`src/rtl/data_memory_arbiter.sv`:
```
// Shares one data-memory rd/wr port pair between the execute stage and the debug/loader port.
// Round-robin arbitration, one access in flight, registered read-data return with a valid pulse.
module data_memory_arbiter #(
  parameter int ADDR_WIDTH = 9,
  parameter int DATA_WIDTH = 32,
  parameter int RD_LATENCY = 1
) (
  input  logic                  clock,
  input  logic                  reset,
  input  logic                  exec_req,
  input  logic                  exec_we,
  input  logic [ADDR_WIDTH-1:0] exec_addr,
  input  logic [DATA_WIDTH-1:0] exec_wdata,
  output logic                  exec_gnt,
  output logic                  exec_rvalid,
  output logic [DATA_WIDTH-1:0] exec_rdata,
  input  logic                  dbg_req,
  input  logic                  dbg_we,
  input  logic [ADDR_WIDTH-1:0] dbg_addr,
  input  logic [DATA_WIDTH-1:0] dbg_wdata,
  output logic                  dbg_gnt,
  output logic                  dbg_rvalid,
  output logic [DATA_WIDTH-1:0] dbg_rdata,
  output logic [ADDR_WIDTH-1:0] mem_rd_addr,
  output logic [ADDR_WIDTH-1:0] mem_wr_addr,
  output logic [DATA_WIDTH-1:0] mem_wr_data,
  output logic                  mem_wr_enable,
  input  logic [DATA_WIDTH-1:0] mem_rd_data,
  output logic                  busy,
  output logic [1:0]            fsm_state
);

  // Handshake: a requester holds req until it sees a one-cycle gnt; requests are
  // sampled only in IDLE, so req/addr/data may change freely from the gnt cycle on.
  typedef enum logic [1:0] {IDLE = 2'd0, ISSUE = 2'd1, WAIT = 2'd2, RESP = 2'd3} state_t;

  localparam logic [2:0] WAIT_LAST = 3'(RD_LATENCY > 1 ? RD_LATENCY - 2 : 0);

  state_t                state, state_nx;
  logic                  rr_ptr;     // 0 = exec, 1 = dbg
  logic                  winner;
  logic                  cur_id;
  logic                  cur_we;
  logic [ADDR_WIDTH-1:0] cur_addr;
  logic [DATA_WIDTH-1:0] cur_wdata;
  logic [2:0]            wait_cnt;

  always_comb begin
    winner = 1'b0;
    if (exec_req && dbg_req) winner = rr_ptr;
    else if (dbg_req)        winner = 1'b1;
  end

  always_comb begin
    state_nx = state;
    case (state)
      IDLE:    if (exec_req || dbg_req) state_nx = ISSUE;
      ISSUE: begin
        if (cur_we)               state_nx = IDLE;
        else if (RD_LATENCY == 1) state_nx = RESP;
        else                      state_nx = WAIT;
      end
      WAIT:    if (wait_cnt == WAIT_LAST) state_nx = RESP;
      RESP:    state_nx = IDLE;
      default: state_nx = IDLE;
    endcase
  end

  always_comb begin
    exec_gnt      = (state == ISSUE) && !cur_id;
    dbg_gnt       = (state == ISSUE) &&  cur_id;
    mem_wr_enable = (state == ISSUE) &&  cur_we;
    mem_wr_addr   = mem_wr_enable ? cur_addr  : '0;
    mem_wr_data   = mem_wr_enable ? cur_wdata : '0;
    // Read address stays on the port from ISSUE through RESP.
    mem_rd_addr   = (state != IDLE && !cur_we) ? cur_addr : '0;
    busy          = (state != IDLE);
    fsm_state     = state;
  end

  always_ff @(posedge clock or posedge reset) begin
    if (reset) state <= IDLE;
    else       state <= state_nx;
  end

  always_ff @(posedge clock or posedge reset) begin
    if (reset) begin
      rr_ptr    <= 1'b0;
      cur_id    <= 1'b0;
      cur_we    <= 1'b0;
      cur_addr  <= '0;
      cur_wdata <= '0;
    end else if (state == IDLE && (exec_req || dbg_req)) begin
      rr_ptr    <= ~winner;
      cur_id    <= winner;
      cur_we    <= winner ? dbg_we    : exec_we;
      cur_addr  <= winner ? dbg_addr  : exec_addr;
      cur_wdata <= winner ? dbg_wdata : exec_wdata;
    end
  end

  always_ff @(posedge clock or posedge reset) begin
    if (reset)                wait_cnt <= 3'd0;
    else if (state == ISSUE)  wait_cnt <= 3'd0;
    else if (state == WAIT)   wait_cnt <= wait_cnt + 3'd1;
  end

  // Read data is sampled at the end of RESP and held until that port's next read.
  always_ff @(posedge clock or posedge reset) begin
    if (reset) begin
      exec_rvalid <= 1'b0;
      dbg_rvalid  <= 1'b0;
      exec_rdata  <= '0;
      dbg_rdata   <= '0;
    end else begin
      exec_rvalid <= (state == RESP) && !cur_id;
      dbg_rvalid  <= (state == RESP) &&  cur_id;
      if (state == RESP && !cur_id) exec_rdata <= mem_rd_data;
      if (state == RESP &&  cur_id) dbg_rdata  <= mem_rd_data;
    end
  end

endmodule
```
`config.mk`:
```
export PLATFORM = ihp-sg13g2
export DESIGN_NAME = data_memory_arbiter
export DESIGN_NICKNAME = d
export VERILOG_FILES = /design/src/rtl/data_memory_arbiter.sv
export SDC_FILE = /design/constraint.sdc
export NUM_CORES = 1
export LEC_CHECK = 0
export ABC_AREA = 1
export BUFFER_PORTS_ARGS = -buffer_cell sg13g2_buf_2
export CAP_MARGIN = 25
export CORE_MARGIN = 20
export CORE_UTILIZATION = 29
export CTS_CLUSTER_DIAMETER = 150
export DETAILED_ROUTE_END_ITERATION = 10
export SYNTH_ARGS = -nofsm -noshare
export SYNTH_HDL_FRONTEND = slang
export SYNTH_SLANG_ARGS = --single-unit
```
`constraint.sdc`:
```
create_clock -name clock -period 2.75 [get_ports clock]
set_input_delay 0.275 -clock clock [delete_from_list [all_inputs] [get_ports clock]]
set_output_delay 0.275 -clock clock [all_outputs]
set_load 0.1 [all_outputs]
```
==> out/metrics.yaml, run 1 <==
multi_input_area_sq_um: 3420
critical_path.max_stage_delay_ns: 0.30
area_growth_pct: 33.64
crit_top_cell: "buf_1"
die_x_um: 228.5
grt_setup_unrepaired: "no"
peakVddDrop_uv: 13610
fillers: 2209
start_kind: "flop"
grt_max_degree: 17
holdBufCountCts: 0
wl_metal3_um: 13880
ioPinCount: 242
crit_fanout: 8
grt_pass1_vias: 5548
setup_tns_ns: 0
cts_tree: "done"
synth_compound_area_frac: 0.06341
antenna_left: 0
clock_latency_ns: 0.36
drive_gt1_frac: 0.3611
grt.overflow.total: 0
syn_inst: 598
max_slew_margin: 0.8664
post-place-ws_ns: 1.170
violations: "fanout limit"
antenna_found_initial: 0
synth.mux.area_fraction: 0
min_period_ns: 1.953
cts_sinks: 115
syn_nets: 718
slew_viol_final: 0
cts_setup_buffers: 0
cp.required_ns: 2.48
antenna_cells: 0
fin_skew_ns: 0.007788
clkTransAtPathRegs_ns: 0.02
netlist_area_sq_um: 10300
ys_ff_latch: 115
dp_hpwl_um: 22090
globalplace.congestion: 0.6019
gr-usage-metal4: 0.0009310
crit_family: "buffers and inverters"
hp-class: "in -> reg"
routed_wl_um: 27130
top_usage_layer: "Metal2"
drcViolationCount: 0
syn_area_per_cell_sq_um: 17.22
fin_ws_ns: 0.7969
worstPathArrival_ns: 1.68
finish.net_count: 1045
worstPathCellList: "nand2_2, nor2_2, inv_2, buf_1, buf_1, nor2b_1, buf_2"
drv_cap: 0
final_cell_mix: "buf_2, dfrbpq_1, nand3_1, buf_1, nand2_1"
p_leak_nw: 1412
grt_pass1_wl_um: 39580
fmax_mhz: 512.0
power_density_nw_per_um2: 767.0
port_buffers: 241
final_core_utilization: 0.3950
start_util: 0.2956
via_per_inst: 5.526
end_kind: "output port"
n_tap_cell: 0
route.metal4.wl_um: 348
status: "finished, violations left"
final-seq-area_sq_um: 5634
avgRoutedWirePerCell_um: 28.98
die_area_sq_um: 52200
cpMaxStageDelayCell: "dfrbpq_1"
cts_buffers: 49
drv_fanout: 1
drtPass1Iterations: 4
clockRootBuffer: "buf_8"
num_vias: 5172
wirelength_metal2_um: 12900
yosys_warnings: 1
final_common_cell: "buf_2"
grt_use_total: 0.06829
synth_xor_area_frac: 0
tightest_slew_ns: 0.3349
cts_resized: 0
die_y_um: 228.5
setup_viol: 0
seq_area_frac_synth: 0.5469
metal3_usage: 0.1256
synth_simple_gate_area_frac: 0.2686
rows: 49
drt_iter0_markers: 179
worst-setup-path-type: "reg -> out"
post-route-period-util: 0.7102
core_sq_um: 34850
clockBufferDepth: 3
synth_comb_area_leader: "simple AND/OR/NAND/NOR gates"
hold_viol_final: 0
synthDistinctLibCells: 20
h-tree-depth: 5
use_metal2: 0.1486
cp.buffers_inverters: 4
[stage by stage]
| step | instance area [sq um] | power [mW] | cells | hold WS, ns |
|---|---|---|---|---|
| after floorplan | 10300 | 7.428 | 598 | 0.2714 |
| after global placement | 12190 | 8.136 | 874 | 0.2762 |
| after detailed placement | 12190 | 8.173 | 874 | 0.2800 |
| after CTS | 13770 | 10.63 | 936 | 0.06331 |
| after global routing | 13770 | 11.01 | 936 | 0.06567 |
| final | 13770 | 10.56 | 936 | 0.1009 |
[final timing paths]
kind / startpoint / cells past startpoint / slack (ns) / end
setup / recovery: fsm_state[0]$_DFFE_PP0P_ / 7 / 0.80 / mem_wr_data[17]
hold / removal: mem_rd_data[7] / 3 / 0.10 / dbg_rdata[7]$_DFFE_PP0P_
setup reg to reg: fsm_state[0]$_DFFE_PP0P_ / 6 / 1.25 / cur_wdata[20]$_DFFE_PP0P_
hold reg to reg: exec_rdata[3]$_DFFE_PP0P_ / 2 / 0.29 / exec_rdata[3]$_DFFE_PP0P_
max in group asynchronous: reset / 5 / 1.74 / dbg_rdata[10]$_DFFE_PP0P_
min in group asynchronous: reset / 2 / 0.27 / dbg_rdata[29]$_DFFE_PP0P_
[layer usage]
metal / share of wire / up-vias
Metal5: 0 / -
Metal4: 0.013 / 0
Metal3: 0.51 / 63
Metal2: 0.48 / 2367
Metal1: - / 2742
[cell families (layout without fill, tap and decap cells)]
logic type	Yosys count	after routing
AOI/OAI and AO/OA	72	72
buffers and inverters	103	441
DFF	115	115
and+or+nand+nor	308	308
[registers in the layout, indices dropped and copies added, names as in the netlist]
name and cells:
fsm_state 2, exec_rdata 32, dbg_rdata 32, cur_addr 9, cur_wdata 32, wait_cnt 3, dbg_rvalid 1, cur_id 1
rr_ptr 1, exec_rvalid 1, cur_we 1
[area by class of cell]
type	count	area share
inverters	53	0.02425
repair buffers	326	0.2036
flip-flops and latches	115	0.4093
clock inverters	13	0.005140
clock buffers	49	0.1093
multi-input cells	380	0.2485
[power by group]
part / switching (mW) / internal [mW] / total, mW
clock: 0.685 / 1.73 / 2.42
combinational: 3.44 / 0.973 / 4.41
sequential: 0.324 / 3.40 / 3.73
[synthesized netlist by cell type (all sizes together)]
| master | instances | area share |
|---|---|---|
| a21oi | 2 | 0.0018 |
| buf | 50 | 0.089 |
| dfrbpq | 115 | 0.55 |
| inv | 53 | 0.032 |
| nand2 | 118 | 0.097 |
| nand3 | 89 | 0.078 |
| nand4 | 42 | 0.044 |
| nor2 | 27 | 0.020 |
| nor2b | 32 | 0.029 |
| o21ai | 70 | 0.062 |
[worst register-to-register path: stages (launching register included)]
cell and delay [ns]:
dfrbpq_1 0.27, nor2_1 0.31, buf_1 0.22, buf_1 0.18, buf_1 0.18, nand4_1 0.14
nand3_1 0.07
(Power assumes the default switching activity.)
==> run 2: changes to the inputs <==
ABC_AREA = 0   (was 1)
clock period = 2.05 ns   (was 2.75 ns; I/O delays follow)
==> out/metrics.yaml, run 2 <==
status: "finished, violations left"
violations: "fanout limit"
power_density_nw_per_um2: 1015
cp.buffers_inverters: 4
fin_skew_ns: 0.003871
placed_area_sq_um: 12160
clock_latency_ns: 0.36
worstPathCellList: "buf_1, nand2b_2, nor2_2, buf_4, buf_1, and2_1, buf_2"
cp.required_ns: 1.85
crit_top_cell: "buf_1"
min-delay-start: "dbg_wdata[30]"
drtPass1Iterations: 4
critical_path.max_stage_delay_ns: 0.21
area_growth_pct: 34.55
fillers: 2092
p_leak_nw: 1369
slew_viol_final: 0
p_clk_frac: 0.232
setup_tns_ns: 0
hold_viol_final: 0
hold_ws_ns: 0.03566
cts_resized: 0
grt_setup_unrepaired: "no"
synth_top_cell_by_area: "dfrbpq_1"
finish.net_count: 939
hp-class: "in -> reg"
clockRootBuffer: "buf_8"
p_comb_frac: 0.412
synth_simple_gate_area_frac: 0.1947
clkTransAtPathRegs_ns: 0.02
start_util: 0.3007
globalplace.congestion: 0.6092
die_y_um: 227.7
drv_cap: 0
syn_inst: 494
grt.overflow.total: 0
worst-setup-path-type: "reg -> out"
cts_buffers: 49
ys.flop_type: "dfrbpq_1"
drcViolationCount: 0
dp_cells: 768
critPathLaunch: "fsm_state[1]$_DFFE_PP0P_"
cpMaxStageDelayCell: "buf_2"
grt_pass1_wl_um: 39950
ys_ff_latch: 115
grt_use_total: 0.06935
grt_pass1_vias: 5235
drt_iter0_markers: 223
die_x_um: 227.7
synth_comb_area_leader: "simple AND/OR/NAND/NOR gates"
min_period_ns: 1.884
via_per_inst: 5.882
start_kind: "flop"
synth_compound_area_frac: 0.04548
cts_sinks: 115
yosys_warnings: 1
cts_setup_buffers: 0
fin_cells: 830
drv_fanout: 1
route.metal4.wl_um: 465
num_vias: 4882
ioPinCount: 242
p_int_mw: 8.314
crit_family: "buffers and inverters"
synthDistinctLibCells: 26
antenna_left: 0
synth.mux.area_fraction: 0.1137
syn_area_per_cell_sq_um: 20.67
final_area_sq_um: 13740
worstPathArrival_ns: 1.68
p_sw_mw: 5.628
final_common_cell: "buf_2"
netlist_area_sq_um: 10210
fmax_mhz: 530.8
final_cell_mix: "buf_2, dfrbpq_1, nand4_1, buf_1, mux2_1"
syn_nets: 614
dp_hpwl_um: 21970
tightest_slew_ns: 0.4370
synthTopCellsByCount: "dfrbpq_1, nand4_1, mux2_1"
final_core_utilization: 0.4046
peakVddDrop_uv: 10730
clockBufferDepth: 3
switching_share: 0.4036
avgRoutedWirePerCell_um: 32.64
end_kind: "output port"
h-tree-depth: 5
holdBufCountCts: 0
post-route-period-util: 0.9190
drive_gt1_frac: 0.3663
max_slew_margin: 0.8257
netlist.area_leader.share: 0.5516
die_area_sq_um: 51830
top_layer_used: "Metal5"
rows: 48
r2r_start: "fsm_state[1]$_DFFE_PP0P_"
setup_viol: 0
crit_fanout: 8
cts_tree: "done"
antenna_found_initial: 0
grt_max_degree: 17
yosysMostFrequentCell: "dfrbpq_1"
wl_metal3_um: 13690
n_tap_cell: 0
port_buffers: 241
wirelength_metal2_um: 12930
pwr-share-seq: 0.356
antenna_cells: 0
seq_area_frac_synth: 0.5516
top_regs: "cur_wdata: 32 flops, dbg_rdata: 32 flops, exec_rdata: 32 flops"
synth.area.top_cells: "dfrbpq_1, mux2_1, nand4_1"
core_sq_um: 33970
routed_wl_um: 27090
synth_xor_area_frac: 0.001421
-- run 2: tightest hold or removal path, delay by kind of cell --
kind	cells	cell delay [ns]
buffers and inverters	1	0.06
and+or+nand+nor	2	0.09
-- run 2: through the flow --
step           worst slack, ns  total power, mW
5_1_grt                0.03418            14.51
6_report                0.1660            13.94
3_5_place_dp            0.4806            10.76
4_1_cts                0.08947            14.04
3_3_place_gp            0.5246            10.73
2_1_floorplan           0.4815            9.806
-- run 2: kinds of logic after synthesis --
kind of cell | after synthesis
AND/OR/NAND/NOR | 201
buffers and inverters | 62
multiplexers | 64
XOR/XNOR | 1
AO/OA/AOI/OAI | 51
flip-flops | 115
-- run 2: worst paths after layout --
path / end / slack (ns) / cells past startpoint
setup / recovery: mem_wr_data[31] / 0.17 / 7
hold / removal: cur_wdata[30]$_DFFE_PP0P_ / 0.04 / 3
setup reg to reg: cur_wdata[30]$_DFFE_PP0P_ / 0.45 / 8
hold reg to reg: dbg_rdata[10]$_DFFE_PP0P_ / 0.31 / 1
max in group asynchronous: cur_wdata[23]$_DFFE_PP0P_ / 1.34 / 4
min in group asynchronous: dbg_rdata[8]$_DFFE_PP0P_ / 0.14 / 2
-- run 2: power groups by stage --
stage	clock network, mW	logic, mW	registers, mW
after floorplan	0	2.69	7.11
after global placement	0	5.74	4.99
after detailed placement	0	5.76	5.00
after CTS	3.29	5.77	4.99
after global routing	3.41	6.02	5.07
final	3.24	5.74	4.97
-- run 2: final cells by class --
type / instances / area [sq um] / area share
Clock buffer: 49 / 1504 / 0.1095
Clock inverter: 13 / 70.76 / 0.005149
Inverter: 8 / 58.06 / 0.004225
Multi-Input combinational cell: 317 / 3629 / 0.2641
Sequential cell: 115 / 5634 / 0.4100
Timing Repair Buffer: 328 / 2847 / 0.2072
-- run 2: routing by layer --
metal	vias to the layer above	GRT usage
Metal1	2560	-
Metal2	2221	0.1535
Metal3	97	0.1252
Metal4	4	0.001360
Metal5	-	0
==> run 3: changes to the inputs <==
CORE_UTILIZATION = 54   (was 29)
PLACE_DENSITY = 0.88   (was default)
clock period = 2.28 ns   (was 2.05 ns; I/O delays follow)
==> out/metrics.yaml, run 3 (synthesis results as in run 2) <==
worstPathCellList: "nand2b_2, nor2_2, buf_2, buf_1, and2_1, buf_2"
via_per_inst: 6.439
hold_viol_final: 0
port_buffers: 241
clkTransAtPathRegs_ns: 0.04
final_cell_mix: "buf_2, dfrbpq_1, nand4_1, buf_1, dlygate4sd3_1"
die_x_um: 177.5
drv_fanout: 1
cts_tree: "done"
die_area_sq_um: 31520
setup_tns_ns: 0
peakVddDrop_uv: 8858
avgRoutedWirePerCell_um: 34.72
grt_setup_unrepaired: "no"
ioPinCount: 242
cts_sinks: 115
rows: 35
grt_max_degree: 17
cts_resized: 0
drv_cap: 0
top_usage_layer: "Metal2"
tightest_slew_ns: 0.4743
clockRootBuffer: "buf_4"
grt.overflow.total: 0
fmax_mhz: 522.1
routed_wl_um: 30970
max_slew_margin: 0.8109
final_area_sq_um: 14130
drive_gt1_frac: 0.3374
critical_path.max_stage_delay_ns: 0.26
globalplace.congestion: 0.6186
clockBufferDepth: 3
n_tap_cell: 0
crit_fanout: 8
cts_buffers: 49
dp_hpwl_um: 21060
hp-class: "in -> reg"
min-delay-start: "dbg_wdata[13]"
slew_viol_final: 0
end_kind: "output port"
antenna_left: 0
holdPathStages: 3
post-route-period-util: 0.8401
drtPass1Iterations: 5
min_to: "cur_wdata[13]$_DFFE_PP0P_"
die_y_um: 177.5
fin_skew_ns: 0.01817
min_period_ns: 1.916
cpMaxStageDelayCell: "dfrbpq_1"
grt_use_total: 0.1236
worst-setup-path-type: "reg -> out"
antenna_cells: 0
violations: "fanout limit"
crit_top_cell: "buf_2"
num_vias: 5744
grt_pass1_wl_um: 43240
r2r_slack_ns: 0.44
r2r_start: "fsm_state[1]$_DFFE_PP0P_"
core_sq_um: 18160
start_kind: "flop"
crit_family: "buffers and inverters"
p_leak_nw: 399.2
antenna_found_initial: 0
top_regs: "cur_wdata: 32 flops, dbg_rdata: 32 flops, exec_rdata: 32 flops"
worstPathArrival_ns: 1.69
gr-usage-metal4: 0.005070
area_growth_pct: 38.35
use_metal2: 0.3171
status: "finished, violations left"
r2r_end: "cur_wdata[10]$_DFFE_PP0P_"
h-tree-depth: 5
drcViolationCount: 0
clock_latency_ns: 0.43
start_util: 0.5623
ff2ff_path_depth: 8
metal3_usage: 0.1879
cts_setup_buffers: 0
finish.net_count: 1001
power_density_nw_per_um2: 823.1
final_common_cell: "buf_2"
drt_iter0_markers: 481
placed_area_sq_um: 12110
grt_pass1_vias: 5599
cp.required_ns: 2.05
cp.buffers_inverters: 3
setup_viol: 0
## run 3: cell count changes in the layout (fill, tap and decap cells not counted), sizes merged
cell         previous run  this run
dlygate4sd3             0        67
buf                   377       372
## run 3: power breakdown
| group | internal, mW | switching, mW | total, mW |
|---|---|---|---|
| clock network | 1.06 | 0.688 | 1.75 |
| registers | 4.09 | 0.428 | 4.52 |
| logic | 1.36 | 4.01 | 5.37 |
| total | 6.51 | 5.12 | 11.6 |
## run 3: layer usage
metal / wire length [um] / vias up
Metal2: 16230 / 2782
Metal5: 20 / -
Metal3: 13160 / 277
Metal4: 1559 / 4
Metal1: - / 2681
## run 3: tightest hold or removal path: stages
cell and delay (ns):
buf_2 0.06, nand4_1 0.05, nand3_1 0.06
## run 3: worst max path at each step
stage | start | end | slack (ns) | cells after the start
4_1_cts | fsm_state[0]$_DFFE_PP0P_ | mem_wr_data[27] | 0.35 | 6
6_report | fsm_state[0]$_DFFE_PP0P_ | mem_wr_data[26] | 0.36 | 6
5_1_grt | fsm_state[0]$_DFFE_PP0P_ | mem_wr_data[6] | 0.23 | 6
3_3_place_gp | fsm_state[0]$_DFFE_PP0P_ | mem_wr_data[26] | 0.85 | 6
3_5_place_dp | fsm_state[0]$_DFFE_PP0P_ | mem_wr_data[27] | 0.80 | 6
2_1_floorplan | fsm_state[1]$_DFFE_PP0P_ | mem_rd_addr[0] | 0.69 | 6
## run 3: layout make-up
class	count	area, sq um
clock buffers	49	856.4
flip-flops and latches	115	5634
clock inverters	13	70.76
inverters	8	58.06
repair buffers	390	3883
multi-input cells	317	3629
fillers	625	4032
## run 3: per-stage QoR
step | utilization | worst slack [ns] | hold slack, ns | std cells | total power, mW
after floorplan | - | 0.6885 | 0.2846 | 494 | 8.817
final | 0.7780 | 0.3645 | 0.01420 | 892 | 11.63
after global routing | 0.7780 | 0.2263 | -0.003137 | 892 | 12.02
after global placement | 0.6667 | 0.8544 | 0.2991 | 763 | 9.518
after detailed placement | 0.6667 | 0.7992 | 0.3086 | 763 | 9.643
after CTS | 0.7582 | 0.3493 | 0.0004656 | 870 | 11.47
## run 3: what timing repair did
item	CTS	global route
hold buffers	45	22
endpoints found under the setup margin	0	0
endpoints found under the hold margin	48	29
